**config.mk**
```make
export PLATFORM = ihp-sg13g2
export DESIGN_NAME = mem_stage
export DESIGN_NICKNAME = d
export VERILOG_FILES = /design/src/rtl/core_types_pkg.sv /design/src/rtl/mem_align.sv /design/src/rtl/mem_stage.sv
export SDC_FILE = /design/constraint.sdc
export NUM_CORES = 1
export LEC_CHECK = 0
export BUFFER_PORTS_ARGS = -buffer_cell sg13g2_buf_2
export CAP_MARGIN = 10
export CORE_ASPECT_RATIO = 1.5
export CORE_UTILIZATION = 47
export DETAILED_ROUTE_END_ITERATION = 16
export PLACE_DENSITY = 0.89
export REMOVE_ABC_BUFFERS = 1
export SYNTH_ARGS = -nofsm -noshare
export SYNTH_HDL_FRONTEND = slang
export SYNTH_SLANG_ARGS = --single-unit
```
**constraint.sdc**
```tcl
create_clock -name Clock -period 1.95 [get_ports Clock]
set_input_delay 0.2925 -clock Clock [delete_from_list [all_inputs] [get_ports Clock]]
set_output_delay 0.2925 -clock Clock [all_outputs]
set_load 0.01 [all_outputs]
```
**src/rtl/core_types_pkg.sv**
```systemverilog
// Shared pipeline bundle types, memory FSM states and func3 encodings
// used by the memory stage and its alignment helper.
package core_types_pkg;

  typedef struct packed {
    logic [31:0] rs2;
    logic [4:0]  rd;
    logic [31:0] result;
    logic        Wmem;
    logic        Rmem;
    logic        Wreg;
    logic [2:0]  func3;
  } EXE_out_t;

  typedef struct packed {
    logic [4:0]  rd;
    logic [31:0] wdata;
    logic        Wreg;
  } MEM_out_t;

  typedef enum logic [1:0] {
    IDLE = 2'd0,
    REQ  = 2'd1,
    WAIT = 2'd2
  } mem_state_t;

  localparam logic [2:0] LB  = 3'b000;
  localparam logic [2:0] LH  = 3'b001;
  localparam logic [2:0] LW  = 3'b010;
  localparam logic [2:0] LBU = 3'b100;
  localparam logic [2:0] LHU = 3'b101;
  localparam logic [2:0] SB  = 3'b000;
  localparam logic [2:0] SH  = 3'b001;
  localparam logic [2:0] SW  = 3'b010;

endpackage

```
**src/rtl/mem_align.sv**
```systemverilog
// Byte-lane steering for stores, sign/zero extension for loads and
// access alignment check. Purely combinational.
module mem_align
  import core_types_pkg::*;
(
  input  logic [1:0]  addr_i,
  input  logic [2:0]  func3_i,
  input  logic        mem_op_i,
  input  logic [31:0] rs2_i,
  input  logic [31:0] rdata_i,
  output logic [3:0]  be_o,
  output logic [31:0] wdata_o,
  output logic [31:0] rdata_o,
  output logic        misalign_o
);

  logic        is_b;
  logic        is_h;
  logic        is_w;
  logic [31:0] shifted;
  logic [7:0]  bsel;
  logic [15:0] hsel;

  // func3 codes 011/110/111 fall into the word bucket via func3[1]
  assign is_b = (func3_i[1:0] == 2'b00);
  assign is_h = (func3_i[1:0] == 2'b01);
  assign is_w = func3_i[1];

  assign shifted = rdata_i >> {addr_i, 3'b000};
  assign bsel    = shifted[7:0];
  assign hsel    = addr_i[1] ? rdata_i[31:16] : rdata_i[15:0];

  assign misalign_o = mem_op_i &
                      ((is_h & addr_i[0]) | (is_w & (|addr_i)));

  always_comb begin
    be_o    = 4'b1111;
    wdata_o = rs2_i;
    rdata_o = rdata_i;
    unique case (1'b1)
      is_b: begin
        be_o    = 4'b0001 << addr_i;
        wdata_o = {4{rs2_i[7:0]}};
        rdata_o = func3_i[2] ? {24'd0, bsel}
                             : {{24{bsel[7]}}, bsel};
      end
      is_h: begin
        be_o    = addr_i[1] ? 4'b1100 : 4'b0011;
        wdata_o = {2{rs2_i[15:0]}};
        rdata_o = func3_i[2] ? {16'd0, hsel}
                             : {{16{hsel[15]}}, hsel};
      end
      is_w: begin
        be_o    = 4'b1111;
        wdata_o = rs2_i;
        rdata_o = rdata_i;
      end
      default: ;
    endcase
  end

endmodule

```
**src/rtl/mem_stage.sv**
```systemverilog
// Memory pipeline stage: data-memory request/grant/rvalid FSM,
// upstream stall generation and the registered writeback bundle.
module mem_stage
  import core_types_pkg::*;
(
  input  logic        Clock,
  input  logic        nReset,
  input  EXE_out_t    EXE_out,
  output logic        dmem_req,
  output logic        dmem_we,
  output logic [31:0] dmem_addr,
  output logic [3:0]  dmem_be,
  output logic [31:0] dmem_wdata,
  input  logic        dmem_gnt,
  input  logic        dmem_rvalid,
  input  logic [31:0] dmem_rdata,
  output logic        stall,
  output logic        misalign,
  output MEM_out_t    MEM_out
);

  mem_state_t  state_q;
  MEM_out_t    mem_q;
  MEM_out_t    mem_d;
  logic        mem_op;
  logic        is_st;
  logic        mis;
  logic        op_ok;
  logic        req_raw;
  logic        stall_raw;
  logic [31:0] ld_data;

  assign mem_op = EXE_out.Wmem | EXE_out.Rmem;
  assign is_st  = EXE_out.Wmem;
  assign op_ok  = mem_op & ~mis;

  mem_align u_align (
    .addr_i     (EXE_out.result[1:0]),
    .func3_i    (EXE_out.func3),
    .mem_op_i   (mem_op),
    .rs2_i      (EXE_out.rs2),
    .rdata_i    (dmem_rdata),
    .be_o       (dmem_be),
    .wdata_o    (dmem_wdata),
    .rdata_o    (ld_data),
    .misalign_o (mis)
  );

  always_comb begin
    req_raw   = 1'b0;
    stall_raw = 1'b0;
    unique case (state_q)
      IDLE: begin
        req_raw   = op_ok;
        stall_raw = op_ok & ~(dmem_gnt & is_st);
      end
      REQ: begin
        req_raw   = 1'b1;
        stall_raw = ~(dmem_gnt & is_st);
      end
      WAIT: stall_raw = ~dmem_rvalid;
      default: ;
    endcase
  end

  // Reset holds the handshake outputs low even though IDLE decodes them
  assign dmem_req  = nReset & req_raw;
  assign stall     = nReset & stall_raw;
  assign misalign  = nReset & (state_q == IDLE) & mis;
  assign dmem_we   = is_st;
  assign dmem_addr = {EXE_out.result[31:2], 2'b00};
  assign MEM_out   = mem_q;

  always_comb begin
    mem_d = '{rd: EXE_out.rd, wdata: EXE_out.result, Wreg: 1'b0};
    if (state_q == IDLE && !mem_op)
      mem_d.Wreg = EXE_out.Wreg;
    if (state_q == WAIT && dmem_rvalid) begin
      mem_d.wdata = ld_data;
      mem_d.Wreg  = EXE_out.Wreg;
    end
  end

  always_ff @(posedge Clock or negedge nReset) begin
    if (!nReset) begin
      state_q <= IDLE;
      mem_q   <= '0;
    end else begin
      mem_q <= mem_d;
      unique case (state_q)
        IDLE:
          if (op_ok)
            state_q <= dmem_gnt ? (is_st ? IDLE : WAIT) : REQ;
        REQ:
          if (dmem_gnt)
            state_q <= is_st ? IDLE : WAIT;
        WAIT:
          if (dmem_rvalid)
            state_q <= IDLE;
        default: state_q <= IDLE;
      endcase
    end
  end

endmodule

```
==> Word-level counts from Yosys, hierarchy flattened <==
Cells that the tools add are included.
{ "totals": {"ff_bits": 40, "latchBits": 0, "ram_bits": 0, "mem_bits_ro": 0, "out_inout_bits": 110, "elab_cells": 51, "n_memories": 0} }
{ "classes": {"n_addsub": 0, "n_mul": 0, "div": 0, "magnitude_cmp": 0, "eq_ne": 6, "shift": 2, "n_mux": 17, "bitwise_logic": 15, "n_reduce_logical": 7} }
{ "op_table": {"columns": ["operator", "count"], "rows": [
  ["one-hot mux 32 bit (2 select lines)", 2],
  ["two-way mux 32 bit", 2],
  ["two-way mux 33 bit", 1],
  [">> shifter 32 x 5 -> 8 bit", 1],
  ["two-way mux 16 bit", 1],
  ["AND 1 bit", 10],
  ["two-way mux 2 bit", 5],
  ["one-hot mux 4 bit (2 select lines)", 1],
  ["inequality test 2 bit, second input constant", 3],
  ["one-hot mux 2 bit (3 select lines)", 1],
  ["== test 2 x 1 -> 1 bit, second input constant", 2],
  ["zero test 2 bit", 2],
  ["two-way mux 4 bit", 1],
  ["left shift 1 x 2 -> 4 bit, first input constant", 1],
  ["inverter 1 bit", 3],
  ["one-hot mux 1 bit (3 select lines)", 1],
  ["AND reduction 3 bit", 1],
  ["== test 2 bit, second input constant", 1],
  ["logical AND 1 bit", 2],
  ["OR 1 bit", 2],
  ["one-hot mux 1 bit (2 select lines)", 1],
  ["OR reduction 2 bit", 1],
  ["zero test 1 bit", 1],
  ["two-way mux 1 bit", 1]
]} }

==> Longest topological paths before layout <==
Gate-level depths: netlist of the first run.
{ "logic_depth": {"word_depth": 9, "mapped_depth": 8, "mapped_depth_nobuf": 4} }

==> Cells and area by module <==
From an unflattened synthesis of the first run, not the netlist that was laid out.
{ "hier_totals": {"cells_unflattened": 330, "hier_area_um2": 5134.1} }
{ "by_module_without_submodules": {"columns": ["mod", "instances", "cells_each", "area_per_inst_um2"], "rows": [
  ["mem_stage", 1, 133, 3082.7],
  ["mem_align", 1, 197, 2051.4]
]} }

==> Worst setup path after synthesis of the first run <==
No wires, ideal clock.
{ "synth_path": {"path_kind": "input -> output", "from": "input port EXE_out[7] in the netlist's numbering", "to": "output port dmem_req", "arrival_ps": 869, "t_required_ps": 1657, "setup_slack_ps": 789, "stages": 5, "cell_sequence": "buf_8 buf_2 o21ai_1 a21oi_1 nor3_1"} }
{ "synth_via": {"elab_chain_len": 8} }
{ "synth_rtl": {"columns": ["element", "line_no", "text"], "rows": [
  ["from (decl)", "mem_stage.sv:8", "input EXE_out_t EXE_out,"],
  ["OR reduction 2 bit", "mem_align.sv:34", "((is_h & addr_i[0]) | (is_w & (|addr_i)));"],
  ["AND 1 bit", "mem_align.sv:34", null],
  ["OR 1 bit", "mem_align.sv:34", null],
  ["AND 1 bit", "mem_align.sv:33", "assign misalign_o = mem_op_i &"],
  ["inverter 1 bit", "mem_stage.sv:35", "assign op_ok = mem_op & ~mis;"],
  ["AND 1 bit", "mem_stage.sv:35", null],
  ["one-hot mux 1 bit (2 select lines)", "mem_stage.sv:52", "unique case (state_q)"],
  ["AND 1 bit", "mem_stage.sv:67", "assign dmem_req = nReset & req_raw;"],
  ["to (decl)", "mem_stage.sv:9", "output logic dmem_req,"]
]} }
Every way passes these cells.

==> parameters.txt, run 1 <==
Parameter                              Value

Status
  Outcome ... complete, no violations

Placed design
  Count of buffers inserted at the top-level ports ... approximately 220
  Estimated wirelength of the detail-placed design ... 13430 µm
  RD Place Congestion ... ~0.66

Clock network
  Num CTS Buffers ... 9
  CTS Root Buffer Type ... sg13g2_buf_4
  Count of cells resized by post-cts repair ... 0
  Count of hold-fix buffers inserted at cts ... 0
  Clock Path Buffers ... 2
  Clock latency of the later-clocked register in the worst-skew pair ... around 230 ps
  Number of buffers inserted to repair setup after CTS ... 0
  TritonCTS clock tree ... built
  Clock-pin slew on the worst setup and hold paths ... 50 ps
  Sink count of the clock tree ... 40
  Count of H-tree levels built during CTS ... 3

Timing
  Worst-Margin Slew ... between 200 and 300 ps
  Number of hold violations in the final report ... 0
  Tcrit/Tclk final ... between 70 and 80%
  Crit path time final ... roughly 1400 ps
  Headroom to the max-slew limit ... about nine tenths
  Final Slew Violations ... 0
  RSZ-0062 raised after global routing ... false
  Count of endpoints failing setup in the final report ... 0
  Final TNS setup ... 0 ps
  Highest clock rate ... approximately 700 MHz
  Max-fanout violation count ... 0
  Worst slack on hold paths ... between 150 and 200 ps
  Worst-case clock skew ... 7.781 ps

Setup path
  Worst path required time ... 2050 ps
  Top fanout value on the critical path ... 8
  CP Class ... flop to flop
  Data arrival time of the critical path ... approximately 1600 ps
  Cell count of the worst reg-to-reg path ... 7
  Crit path top cell by count ... sg13g2_buf_1
  Setup crit end kind ... flop
  Largest stage delay on the critical path ... 230 ps
  CP Launch Type ... flop
  Cell type of the slowest stage on the worst timing path ... sg13g2_and2_1
  Cell breakdown of the critical path ... buf_1 -> nor2b_2 -> and2_1 -> buf_1 -> buf_1 -> nand3_1 -> nand3_1

Floorplanning
  DIE AREA ... between 15000 and 20000 µm²
  Tap cell count ... 0
  Core ar. ... slightly above 10000 µm²
  Die W ... 118.9 µm
  Std cell rows ... 32
  Starting density of the core ... between 40 and 50%
  Number of placed I/O pins ... around 220
  Die Y-Extent ... around 160 µm

Cells and area
  Ratio of cells with drive above 1 in the final layout ... a little over two fifths
  Highest-count cells in the layout ignoring fill and taps ... sg13g2_buf_2 (219), sg13g2_dfrbpq_1 (40), sg13g2_nand3_1 (37), sg13g2_buf_1 (37), sg13g2_nand2_1 (30)
  Antenna fix cells ... 0
  Final-stage net count ... around 660
  Area Overhead vs Synth ... 36.27%
  Register Area ... 1960 µm²
  Leading cell type in the layout, fill and taps excluded ... sg13g2_buf_2
  Total of fill cells in the finished design ... 506
  Combined area of the multi-input logic cells ... 2339 µm²

Power and ir drop
  Part of the total power dissipated in combinational logic ... 23.7%
  Sw frac ... around a fifth
  Sequential Power Share ... about three fifths
  Leakage power ... between 200 and 300 nW
  Worst vdd ir ... 2.122 mV
  Switching Power ... ~0.42 mW
  Internal power ... ~1.6 mW
  Part of the total power dissipated in the clock network ... between 10% and 20%
  P per Cell Area ... between 200 and 300 nW/µm²

Detailed routing
  Overall routed net length ... 15370 µm
  First-iteration detailed-routing DRC count ... between 150 and 200
  Detailed-route via count ... 3039
  Pre-antenna DRT Iters ... 4
  Post-detailed-route via-to-cell ratio ... between 5 and 6
  Count of nets left with antenna violations after detail routing ... 0
  DR WL/cell ... between 20 and 30 µm
  Remaining DRCs ... 0

Synth
  Post-synthesis share of cell area spent on and, or, nand and nor gates ... between 20% and 30%
  Post-synthesis mux area share ... 9.132%
  Number of cells produced by synthesis ... between 300 and 400
  Netlist cell types ... 26
  Mapped Avg Cell Area ... between 10 and 15 µm²
  Main combinational cell family by area after synthesis ... simple AND/OR/NAND/NOR gates
  Dominant cell type by area after synthesis ... sg13g2_dfrbpq_1
  Sequential-to-total area share from yosys stat ... 39.45%
  Seq cells post-synth ... 40
  Synthesized-area fraction occupied by xor and xnor cells ... 0%
  Syn. warnings ... 1
  Synthesized-area fraction occupied by ao, oa, aoi and oai cells ... approximately 16%
  Cells taking the most area after synthesis ... sg13g2_dfrbpq_1 (39%), sg13g2_mux2_1 (9.1%), sg13g2_buf_1 (7.7%)
  Area share of the leading cell type in the synthesized netlist ... a little under 40%
  Summed instance area of the synthesized netlist ... a little under 5000 µm²

Worst hold path
  Depth of the worst hold-timing path ... 1
  Worst hold path class ... primary input to flop

Global route
  Number of antenna violations at the first check in global routing ... 0
  Largest net degree at the start of global routing ... 9
  Overflow left after global routing ... 0
  Number of global-route vias before repair ... 2988
  Overall routing resource usage ... between 10% and 20%
  Global-route wire length before repair ... 21770 µm

Run
  Max capacitance violation total ... 0
## cells by family after synthesis
family,Yosys count
and+or+nand+nor,123
buffers and inverters,80
AOI/OAI and AO/OA,76
DFF,40
muxes,25
other,1
## power by group through the flow
| stage | Clock, mW | Sequential (mW) | Combinational [mW] |
|---|---|---|---|
| 2_1_floorplan | 0 | 1.21 | 0.154 |
| 3_3_place_gp | 0 | 1.19 | 0.455 |
| 3_5_place_dp | 0 | 1.19 | 0.469 |
| 4_1_cts | 0.349 | 1.18 | 0.471 |
| 5_1_grt | 0.381 | 1.18 | 0.508 |
| 6_report | 0.338 | 1.18 | 0.471 |
## path summary, 6_finish.rpt
check                                  from           to  slack, ps
worst max-delay path             state_q[1]  MEM_out[26]        510
max in group asynchronous            nReset  MEM_out[35]       1130
min in group asynchronous            nReset  MEM_out[12]        320
worst max register to register   state_q[1]  MEM_out[26]        510
worst min register to register   state_q[0]   MEM_out[0]        350
worst min-delay path            EXE_out[41]  MEM_out[36]        150
## metal layers
layer | vias up | track usage [%] | wire [µm]
Metal1 | 1579 | - | -
Metal2 | 1344 | 27.73 | 7874
Metal3 | 116 | 15.45 | 6613
Metal4 | 0 | 1.092 | 881
Metal5 | - | 0 | 0
## flip-flops by register name, summed over array words and instances (netlist names)
register  cells
state_q       2
MEM_out      38
## synth_stat cells
cell,count
sg13g2_nor2_2,1
sg13g2_buf_4,4
sg13g2_tielo,1
sg13g2_nor2b_2,2
sg13g2_nand4_1,2
sg13g2_nand2b_1,9
sg13g2_a22oi_1,22
sg13g2_nand2_1,30
sg13g2_nand3b_1,7
sg13g2_nor2b_1,19
sg13g2_inv_1,13
sg13g2_a21o_1,14
sg13g2_and2_1,2
sg13g2_buf_2,6
sg13g2_a21oi_1,13
sg13g2_o21ai_1,25
sg13g2_nor2_1,7
sg13g2_and3_1,2
sg13g2_or2_1,2
sg13g2_a221oi_1,2
sg13g2_nor3_1,3
sg13g2_buf_8,4
sg13g2_dfrbpq_1,40
sg13g2_nand3_1,37
sg13g2_buf_1,53
sg13g2_mux2_1,25
## layout make-up
class	count	share of cell area, %
Sequential cell	40	28.95
Clock buffer	9	1.930
Multi-Input combinational cell	224	34.55
Inverter	13	1.045
Tie cell	2	0.2144
Timing Repair Buffer	256	33.32
## stage by stage
step,utilization (%),std cells,power [mW],setup WS (ps),cell area (µm²)
final,67.01,544,1.989,505.1,6770
after global routing,67.01,544,2.072,414.4,6770
after CTS,67.01,544,1.999,514.2,6770
after detailed placement,65.71,535,1.660,507.4,6639
after global placement,65.71,535,1.644,570.3,6639
after floorplan,-,279,1.361,375.3,4384
## worst max-delay path: cells and delay by family (launching register included)
| kind | cells | cell delay, ps |
|---|---|---|
| buffers and inverters | 3 | 520 |
| DFF | 1 | 210 |
| and+or+nand+nor | 4 | 580 |
No activity file was read; power rests on OpenSTA's default activity.
==> inputs of run 2 (changes only) <==
--- a/config.mk
+++ b/config.mk
@@ -8,9 +8,9 @@
 export BUFFER_PORTS_ARGS = -buffer_cell sg13g2_buf_2
 export CAP_MARGIN = 10
 export CORE_ASPECT_RATIO = 1.5
-export CORE_UTILIZATION = 47
+export CORE_UTILIZATION = 40
 export DETAILED_ROUTE_END_ITERATION = 16
-export PLACE_DENSITY = 0.89
+export PLACE_DENSITY = 0.8
 export REMOVE_ABC_BUFFERS = 1
 export SYNTH_ARGS = -nofsm -noshare
 export SYNTH_HDL_FRONTEND = slang
==> constraint.sdc (replaced) <==
create_clock -name Clock -period 1.3 [get_ports Clock]
set_input_delay 0.195 -clock Clock [delete_from_list [all_inputs] [get_ports Clock]]
set_output_delay 0.195 -clock Clock [all_outputs]
set_load 0.01 [all_outputs]
==> run 2 against run 1 <==
Sequential power is 50% higher. Sequential share of layout area is 0.18 points lower. Final cell count is 0.92% higher. Count of clock-buffer cells in the layout stayed put. Sequential cell count stayed put. Die area is 13% higher. Via count is 0.79% higher. Wire length is 2.8% higher.
==> parameters.txt, run 2 (synthesis results as in run 1) <==
Parameter                              Value

Setup path
  Setup slack of the most critical reg-to-reg path ... 220 ps (-290 ps)
  Cell family with the largest share of critical-path delay ... compound AO/OA/AOI/OAI gates
  Worst reg2reg endpoint ... MEM_out[20]
  Worst path required time ... 1110 ps (-940 ps)
  Cell count of the worst reg-to-reg path ... 5 (-2)
  Reg-to-Reg Start ... state_q[1]
  Top fanout value on the critical path ... 8 (unchanged)
  CP Launch Type ... primary input
  CP Class ... primary input to output pin
  Largest stage delay on the critical path ... 200 ps (-30 ps)
  Buf/Inv on CP ... 3 (unchanged)
  Cell breakdown of the critical path ... buf_2 -> buf_2 -> o21ai_1 -> a21oi_1 -> nor3_1 -> buf_2
  Data arrival time of the critical path ... 1000 ps (-550 ps)
  Cell type of the slowest stage on the worst timing path ... sg13g2_o21ai_1
  Setup crit end kind ... output pin
  Crit path top cell by count ... sg13g2_buf_2

Power and ir drop
  Worst vdd ir ... 4.634 mV (+120%)
  Leakage power ... 367.9 nW (+42%)
  P per Cell Area ... 437.9 nW/µm² (+49%)
  Final Power ... 2.983 mW (+50%)

Detailed routing
  Overall routed net length ... 15790 µm (+2.8%)
  DR WL/cell ... 28.77 µm (+1.8%)
  Metal4 routed wirelength ... 536 µm (-39%)
  Pre-antenna DRT Iters ... 4 (unchanged)
  Post-detailed-route via-to-cell ratio ... 5.579 (-0.13%)
  Amount of wire on Metal3 after detailed routing ... 7090 µm (+7.2%)
  Remaining DRCs ... 0 (unchanged)
  Count of nets left with antenna violations after detail routing ... 0 (unchanged)
  Wl on Metal2 ... 8167 µm (+3.7%)
  Detailed-route via count ... 3063 (+0.79%)
  First-iteration detailed-routing DRC count ... 230 (+31%)
  Top routing layer in use ... Metal4

Placed design
  Post-Place Worst Slack ... 126.6 ps (-380.8 ps)
  Estimated wirelength of the detail-placed design ... 13900 µm (+3.5%)
  Count of buffers inserted at the top-level ports ... 218 (unchanged)
  Instance area after placement ... 6682 µm² (+0.66%)
  RD Place Congestion ... 0.6651 (+0.62%)
  # placed instances ... 540 (+0.93%)

Clock network
  TritonCTS clock tree ... built
  Sink count of the clock tree ... 40 (unchanged)
  CTS Root Buffer Type ... sg13g2_buf_4
  Count of hold-fix buffers inserted at cts ... 0 (unchanged)
  Clock latency of the later-clocked register in the worst-skew pair ... 220 ps (about the same)
  Count of cells resized by post-cts repair ... 0 (unchanged)
  Number of buffers inserted to repair setup after CTS ... 0 (unchanged)
  Count of H-tree levels built during CTS ... 3 (unchanged)
  Clock Path Buffers ... 2 (unchanged)
  Clock-pin slew on the worst setup and hold paths ... 40 ps (about the same)
  Num CTS Buffers ... 9 (unchanged)

Floorplanning
  Core ar. ... 12000 µm² (+19%)
  Die W ... 126.0 µm (+5.9%)
  Std cell rows ... 35 (+9.4%)
  Die Y-Extent ... 171.5 µm (+6.6%)
  Number of placed I/O pins ... 221 (unchanged)
  Starting density of the core ... 41.39% (-7.8 points)
  Tap cell count ... 0 (unchanged)
  DIE AREA ... 21610 µm² (+13%)

Global route
  Number of global-route vias before repair ... 3077 (+3.0%)
  Global-route wire length before repair ... 22720 µm (+4.4%)
  Overall routing resource usage ... 9.746% (-0.95 points)
  Overflow left after global routing ... 0 (unchanged)
  Largest net degree at the start of global routing ... 9 (unchanged)
  Number of antenna violations at the first check in global routing ... 0 (unchanged)

Cells and area
  Number of flip-flops in the largest register ... 38 (unchanged)
  Final-stage net count ... 662 (+0.76%)
  Design area ... 6813 µm² (+0.64%)
  Final cell count without fillers ... 549 (+0.92%)
  Highest-count cells in the layout ignoring fill and taps ... sg13g2_buf_2 (223), sg13g2_dfrbpq_1 (40), sg13g2_buf_1 (38)
  Leading cell type in the layout, fill and taps excluded ... sg13g2_buf_2
  Antenna fix cells ... 0 (unchanged)
  Final design utilization ... 56.76% (-10 points)
  Area Overhead vs Synth ... 37.14%
  Ratio of cells with drive above 1 in the final layout ... 42.81% (+0.34 points)

Status
  Outcome ... complete, no violations

Run
  Max capacitance violation total ... 0 (unchanged)

Timing
  Highest clock rate ... ~840 MHz
  Worst-case clock skew ... 3.987 ps (-3.794 ps)
  Worst slack on hold paths ... 59.76 ps (-92.75 ps)
  Final TNS setup ... 0 ps (unchanged)
  Worst-Margin Slew ... 216.5 ps (-60.09 ps)
  Count of endpoints failing setup in the final report ... 0 (unchanged)
  Crit path time final ... roughly 1200 ps
  Worst setup margin ... 108.9 ps (-396.2 ps)
  RSZ-0062 raised after global routing ... false
  Number of hold violations in the final report ... 0 (unchanged)
  Final Slew Violations ... 0 (unchanged)
  Max-fanout violation count ... 0 (unchanged)
  Tcrit/Tclk final ... ~92%
  Headroom to the max-slew limit ... 91.36% (+2.4 points)

Worst hold path
  Worst hold path class ... primary input to flop
  Depth of the worst hold-timing path ... 1 (unchanged)
  Launch instance of the worst min-delay path ... EXE_out[39]
  Endpoint, Worst Hold ... MEM_out[34]
## run 2: changes by cell type in the layout (fill, tap and decap cells not counted), sizes merged
cell / before / now
buf: 265 / 270
## run 2: layer usage
metal   up-vias  global-route usage [%]
Metal1     1588                       -
Metal2     1364                   25.09
Metal3      111                   15.11
Metal4        0                       0
Metal5        -                       0
## run 2: worst max-delay path by stage
stage	startpoint	to	slack, ps	depth (start not counted)
global route	EXE_out[7]	dmem_req	40	6
CTS	EXE_out[7]	dmem_req	130	6
global placement	EXE_out[7]	dmem_req	140	6
finish	EXE_out[7]	dmem_req	110	6
floorplan	state_q[1]	MEM_out[17]	-260	4
detailed placement	EXE_out[7]	dmem_req	130	6
## run 2: final cells by class
class	instances	area, µm²
inverters	13	70.76
multi-input cells	224	2339
repair buffers	261	2299
tie cells	2	14.52
clock buffers	9	130.6
flip-flops and latches	40	1960
fillers	691	5189
## run 2: power breakdown
part	total [mW]	internal, mW	switching, mW
Clock	0.499	0.253	0.246
Sequential	1.77	1.75	0.0193
Combinational	0.714	0.351	0.363
Total	2.98	2.35	0.628
==> inputs of run 3 (changes only) <==
--- a/config.mk
+++ b/config.mk
@@ -15,3 +15,4 @@
 export SYNTH_ARGS = -nofsm -noshare
 export SYNTH_HDL_FRONTEND = slang
 export SYNTH_SLANG_ARGS = --single-unit
+export TNS_END_PERCENT = 10
==> constraint.sdc (replaced) <==
create_clock -name Clock -period 1.3 [get_ports Clock]
set_input_delay 0.195 -clock Clock [delete_from_list [all_inputs] [get_ports Clock]]
set_output_delay 0.195 -clock Clock [all_outputs]
set_load 0.1 [all_outputs]
==> run 3 against run 2 <==
First-iteration DRC count grew 32%. Critical endpoint unchanged. Final cell count up 0.73%. Largest cell class is now buffers. Count of clock-buffer cells in the layout did not move. Power rose by 35%. Sequential share of layout area decreased by 3.7 points. Sequential cell count unchanged. Clock power increased by 2%. Register-to-register slack worse by 80 ps. Largest power group unchanged. Critical path type unchanged.
==> parameters.txt, run 3 (synthesis results as in run 1) <==
Parameter                              Value

Timing
  Crit path time final ... 1201 ps (+9.955 ps)
  Highest clock rate ... 832.6 MHz (-0.83%)
  Max-fanout violation count ... 0 (unchanged)
  Headroom to the max-slew limit ... 87.09% (-4.3 points)
  Tcrit/Tclk final ... 92.39% (+0.77 points)
  Worst-Margin Slew ... 323.7 ps (+107.2 ps)
  Final Slew Violations ... 0 (unchanged)
  Final TNS setup ... 0 ps (unchanged)
  RSZ-0062 raised after global routing ... true
  Worst-case clock skew ... 5.121 ps (+1.134 ps)
  Worst setup margin ... 98.91 ps (-9.955 ps)
  Worst slack on hold paths ... 60.30 ps (+0.5368 ps)
  Count of endpoints failing setup in the final report ... 0 (unchanged)
  Number of hold violations in the final report ... 0 (unchanged)

Power and ir drop
  Internal power ... 2.565 mW (+8.9%)
  Sequential Power Share ... 44.1% (-15 points)
  Final Power ... 4.015 mW (+35%)
  Part of the total power dissipated in combinational logic ... 43.2% (+19 points)
  Worst vdd ir ... 5.336 mV (+15%)
  Switching Power ... 1.450 mW (+130%)
  P per Cell Area ... 513.9 nW/µm² (+17%)
  Leakage power ... 346.3 nW (-5.9%)
  Sw frac ... 36.11% (+15 points)
  Part of the total power dissipated in the clock network ... 12.6% (-4.1 points)

Detailed routing
  DR WL/cell ... 30.31 µm (+5.4%)
  Metal4 routed wirelength ... 855 µm (+60%)
  Pre-antenna DRT Iters ... 5 (+1)
  Post-detailed-route via-to-cell ratio ... 5.783 (+3.7%)
  Amount of wire on Metal3 after detailed routing ... 7203 µm (+1.6%)
  Count of nets left with antenna violations after detail routing ... 0 (unchanged)
  Wl on Metal2 ... 8703 µm (+6.6%)
  Overall routed net length ... 16760 µm (+6.1%)
  Detailed-route via count ... 3198 (+4.4%)
  First-iteration detailed-routing DRC count ... 304 (+32%)
  Remaining DRCs ... 0 (unchanged)

Setup path
  Worst reg2reg endpoint ... MEM_out[6]
  Cell count of the worst reg-to-reg path ... 5 (unchanged)
  Worst path required time ... 1110 ps (about the same)
  CP Launch Type ... primary input
  Setup crit end kind ... output pin
  Setup slack of the most critical reg-to-reg path ... 140 ps (-80 ps)
  Reg-to-Reg Start ... state_q[0]
  Largest stage delay on the critical path ... 140 ps (-60 ps)
  CP Class ... primary input to output pin
  Top fanout value on the critical path ... 6 (-2)
  Cell breakdown of the critical path ... buf_2 -> a21o_1 -> o21ai_1 -> a21oi_1 -> nor3_1 -> buf_1 -> buf_16
  Data arrival time of the critical path ... 1010 ps (about the same)
  Cell type of the slowest stage on the worst timing path ... sg13g2_buf_1
  Cell family with the largest share of critical-path delay ... compound AO/OA/AOI/OAI gates
  Buf/Inv on CP ... 3 (unchanged)

Cells and area
  Ratio of cells with drive above 1 in the final layout ... 43.58% (+0.78 points)
  Total of fill cells in the finished design ... 582 (-16%)
  Design area ... 7813 µm² (+15%)
  Highest-count cells in the layout ignoring fill and taps ... sg13g2_buf_2 (198), sg13g2_dfrbpq_1 (40), sg13g2_buf_1 (38)
  Final cell count without fillers ... 553 (+0.73%)
  Final-stage net count ... 666 (+0.60%)
  Area Overhead vs Synth ... 57.27%
  Antenna fix cells ... 0 (unchanged)
  Final design utilization ... 65.09% (+8.3 points)
  Leading cell type in the layout, fill and taps excluded ... sg13g2_buf_2
  Number of flip-flops in the largest register ... 38 (unchanged)

Global route
  Largest net degree at the start of global routing ... 9 (unchanged)
  Number of global-route vias before repair ... 3172 (+3.1%)
  Global-route wire length before repair ... 24030 µm (+5.7%)
  Number of antenna violations at the first check in global routing ... 0 (unchanged)
  Overflow left after global routing ... 0 (unchanged)
  Overall routing resource usage ... 10.41% (+0.67 points)

Clock network
  Clock latency of the later-clocked register in the worst-skew pair ... 220 ps (about the same)
  Num CTS Buffers ... 9 (unchanged)
  Clock Path Buffers ... 2 (unchanged)
  TritonCTS clock tree ... built
  Sink count of the clock tree ... 40 (unchanged)
  Clock-pin slew on the worst setup and hold paths ... 40 ps (about the same)
  CTS Root Buffer Type ... sg13g2_buf_4
  Count of H-tree levels built during CTS ... 3 (unchanged)
  Count of hold-fix buffers inserted at cts ... 0 (unchanged)

Placed design
  Post-Place Worst Slack ... 58.81 ps (-67.83 ps)
  Count of buffers inserted at the top-level ports ... 218 (unchanged)
  Estimated wirelength of the detail-placed design ... 14830 µm (+6.7%)
  # placed instances ... 544 (+0.74%)
  RD Place Congestion ... 0.6714 (+0.95%)
  Instance area after placement ... 7673 µm² (+15%)

Run
  Max capacitance violation total ... 0 (unchanged)

Floorplanning
  Die Y-Extent ... 171.5 µm (unchanged)
  Core ar. ... 12000 µm² (unchanged)
  Die W ... 126.0 µm (unchanged)
  DIE AREA ... 21610 µm² (unchanged)
  Tap cell count ... 0 (unchanged)
  Starting density of the core ... 41.39% (unchanged)
  Number of placed I/O pins ... 221 (unchanged)
  Std cell rows ... 35 (unchanged)

Status
  Outcome ... complete, no violations

Worst hold path
  Endpoint, Worst Hold ... MEM_out[37]
  Depth of the worst hold-timing path ... 1 (unchanged)
  Worst hold path class ... primary input to flop
  Launch instance of the worst min-delay path ... EXE_out[42]
run 3: cell types whose count changed in the layout (fill, tap and decap cells not counted), sizes merged:
cell	change
buf	+4
run 3: area by class of cell:
type	instances	area [µm²]	area share [%]
Timing Repair Buffer	265	3291	42.13
Multi-Input combinational cell	224	2346	30.03
Sequential cell	40	1960	25.08
Clock buffer	9	130.6	1.672
Inverter	13	70.76	0.9057
Tie cell	2	14.52	0.1858
run 3: worst max path at each step:
stage / start / end / slack (ps) / cells past startpoint
after floorplan: EXE_out[0] / dmem_req / -310 / 4
after global placement: EXE_out[0] / dmem_req / 130 / 7
after detailed placement: EXE_out[0] / MEM_out[2] / 60 / 6
after CTS: state_q[1] / stall / 20 / 6
after global routing: EXE_out[0] / dmem_req / -10 / 7
final: EXE_out[0] / dmem_req / 100 / 7
run 3: routing by layer:
layer / track usage [%] / share of wire [%] / vias up
Metal1: - / - / 1600
Metal2: 27.97 / 52 / 1461
Metal4: 0.1990 / 5.1 / 2
Metal3: 15.13 / 43 / 135
Metal5: 0 / 0.012 / -
run 3: what timing repair did:
item	in CTS	in global routing
setup buffers	0	0
hold endpoints to repair	0	0
setup endpoints to repair	0	2
resized for setup	0	3
run 3: power groups by stage:
stage | Clock [mW] | Sequential, mW | Combinational, mW
2_1_floorplan | 0 | 2.13 | 0.480
3_3_place_gp | 0 | 1.79 | 1.70
3_5_place_dp | 0 | 1.79 | 1.73
4_1_cts | 0.521 | 1.77 | 1.73
5_1_grt | 0.568 | 1.78 | 1.79
6_report | 0.507 | 1.77 | 1.74
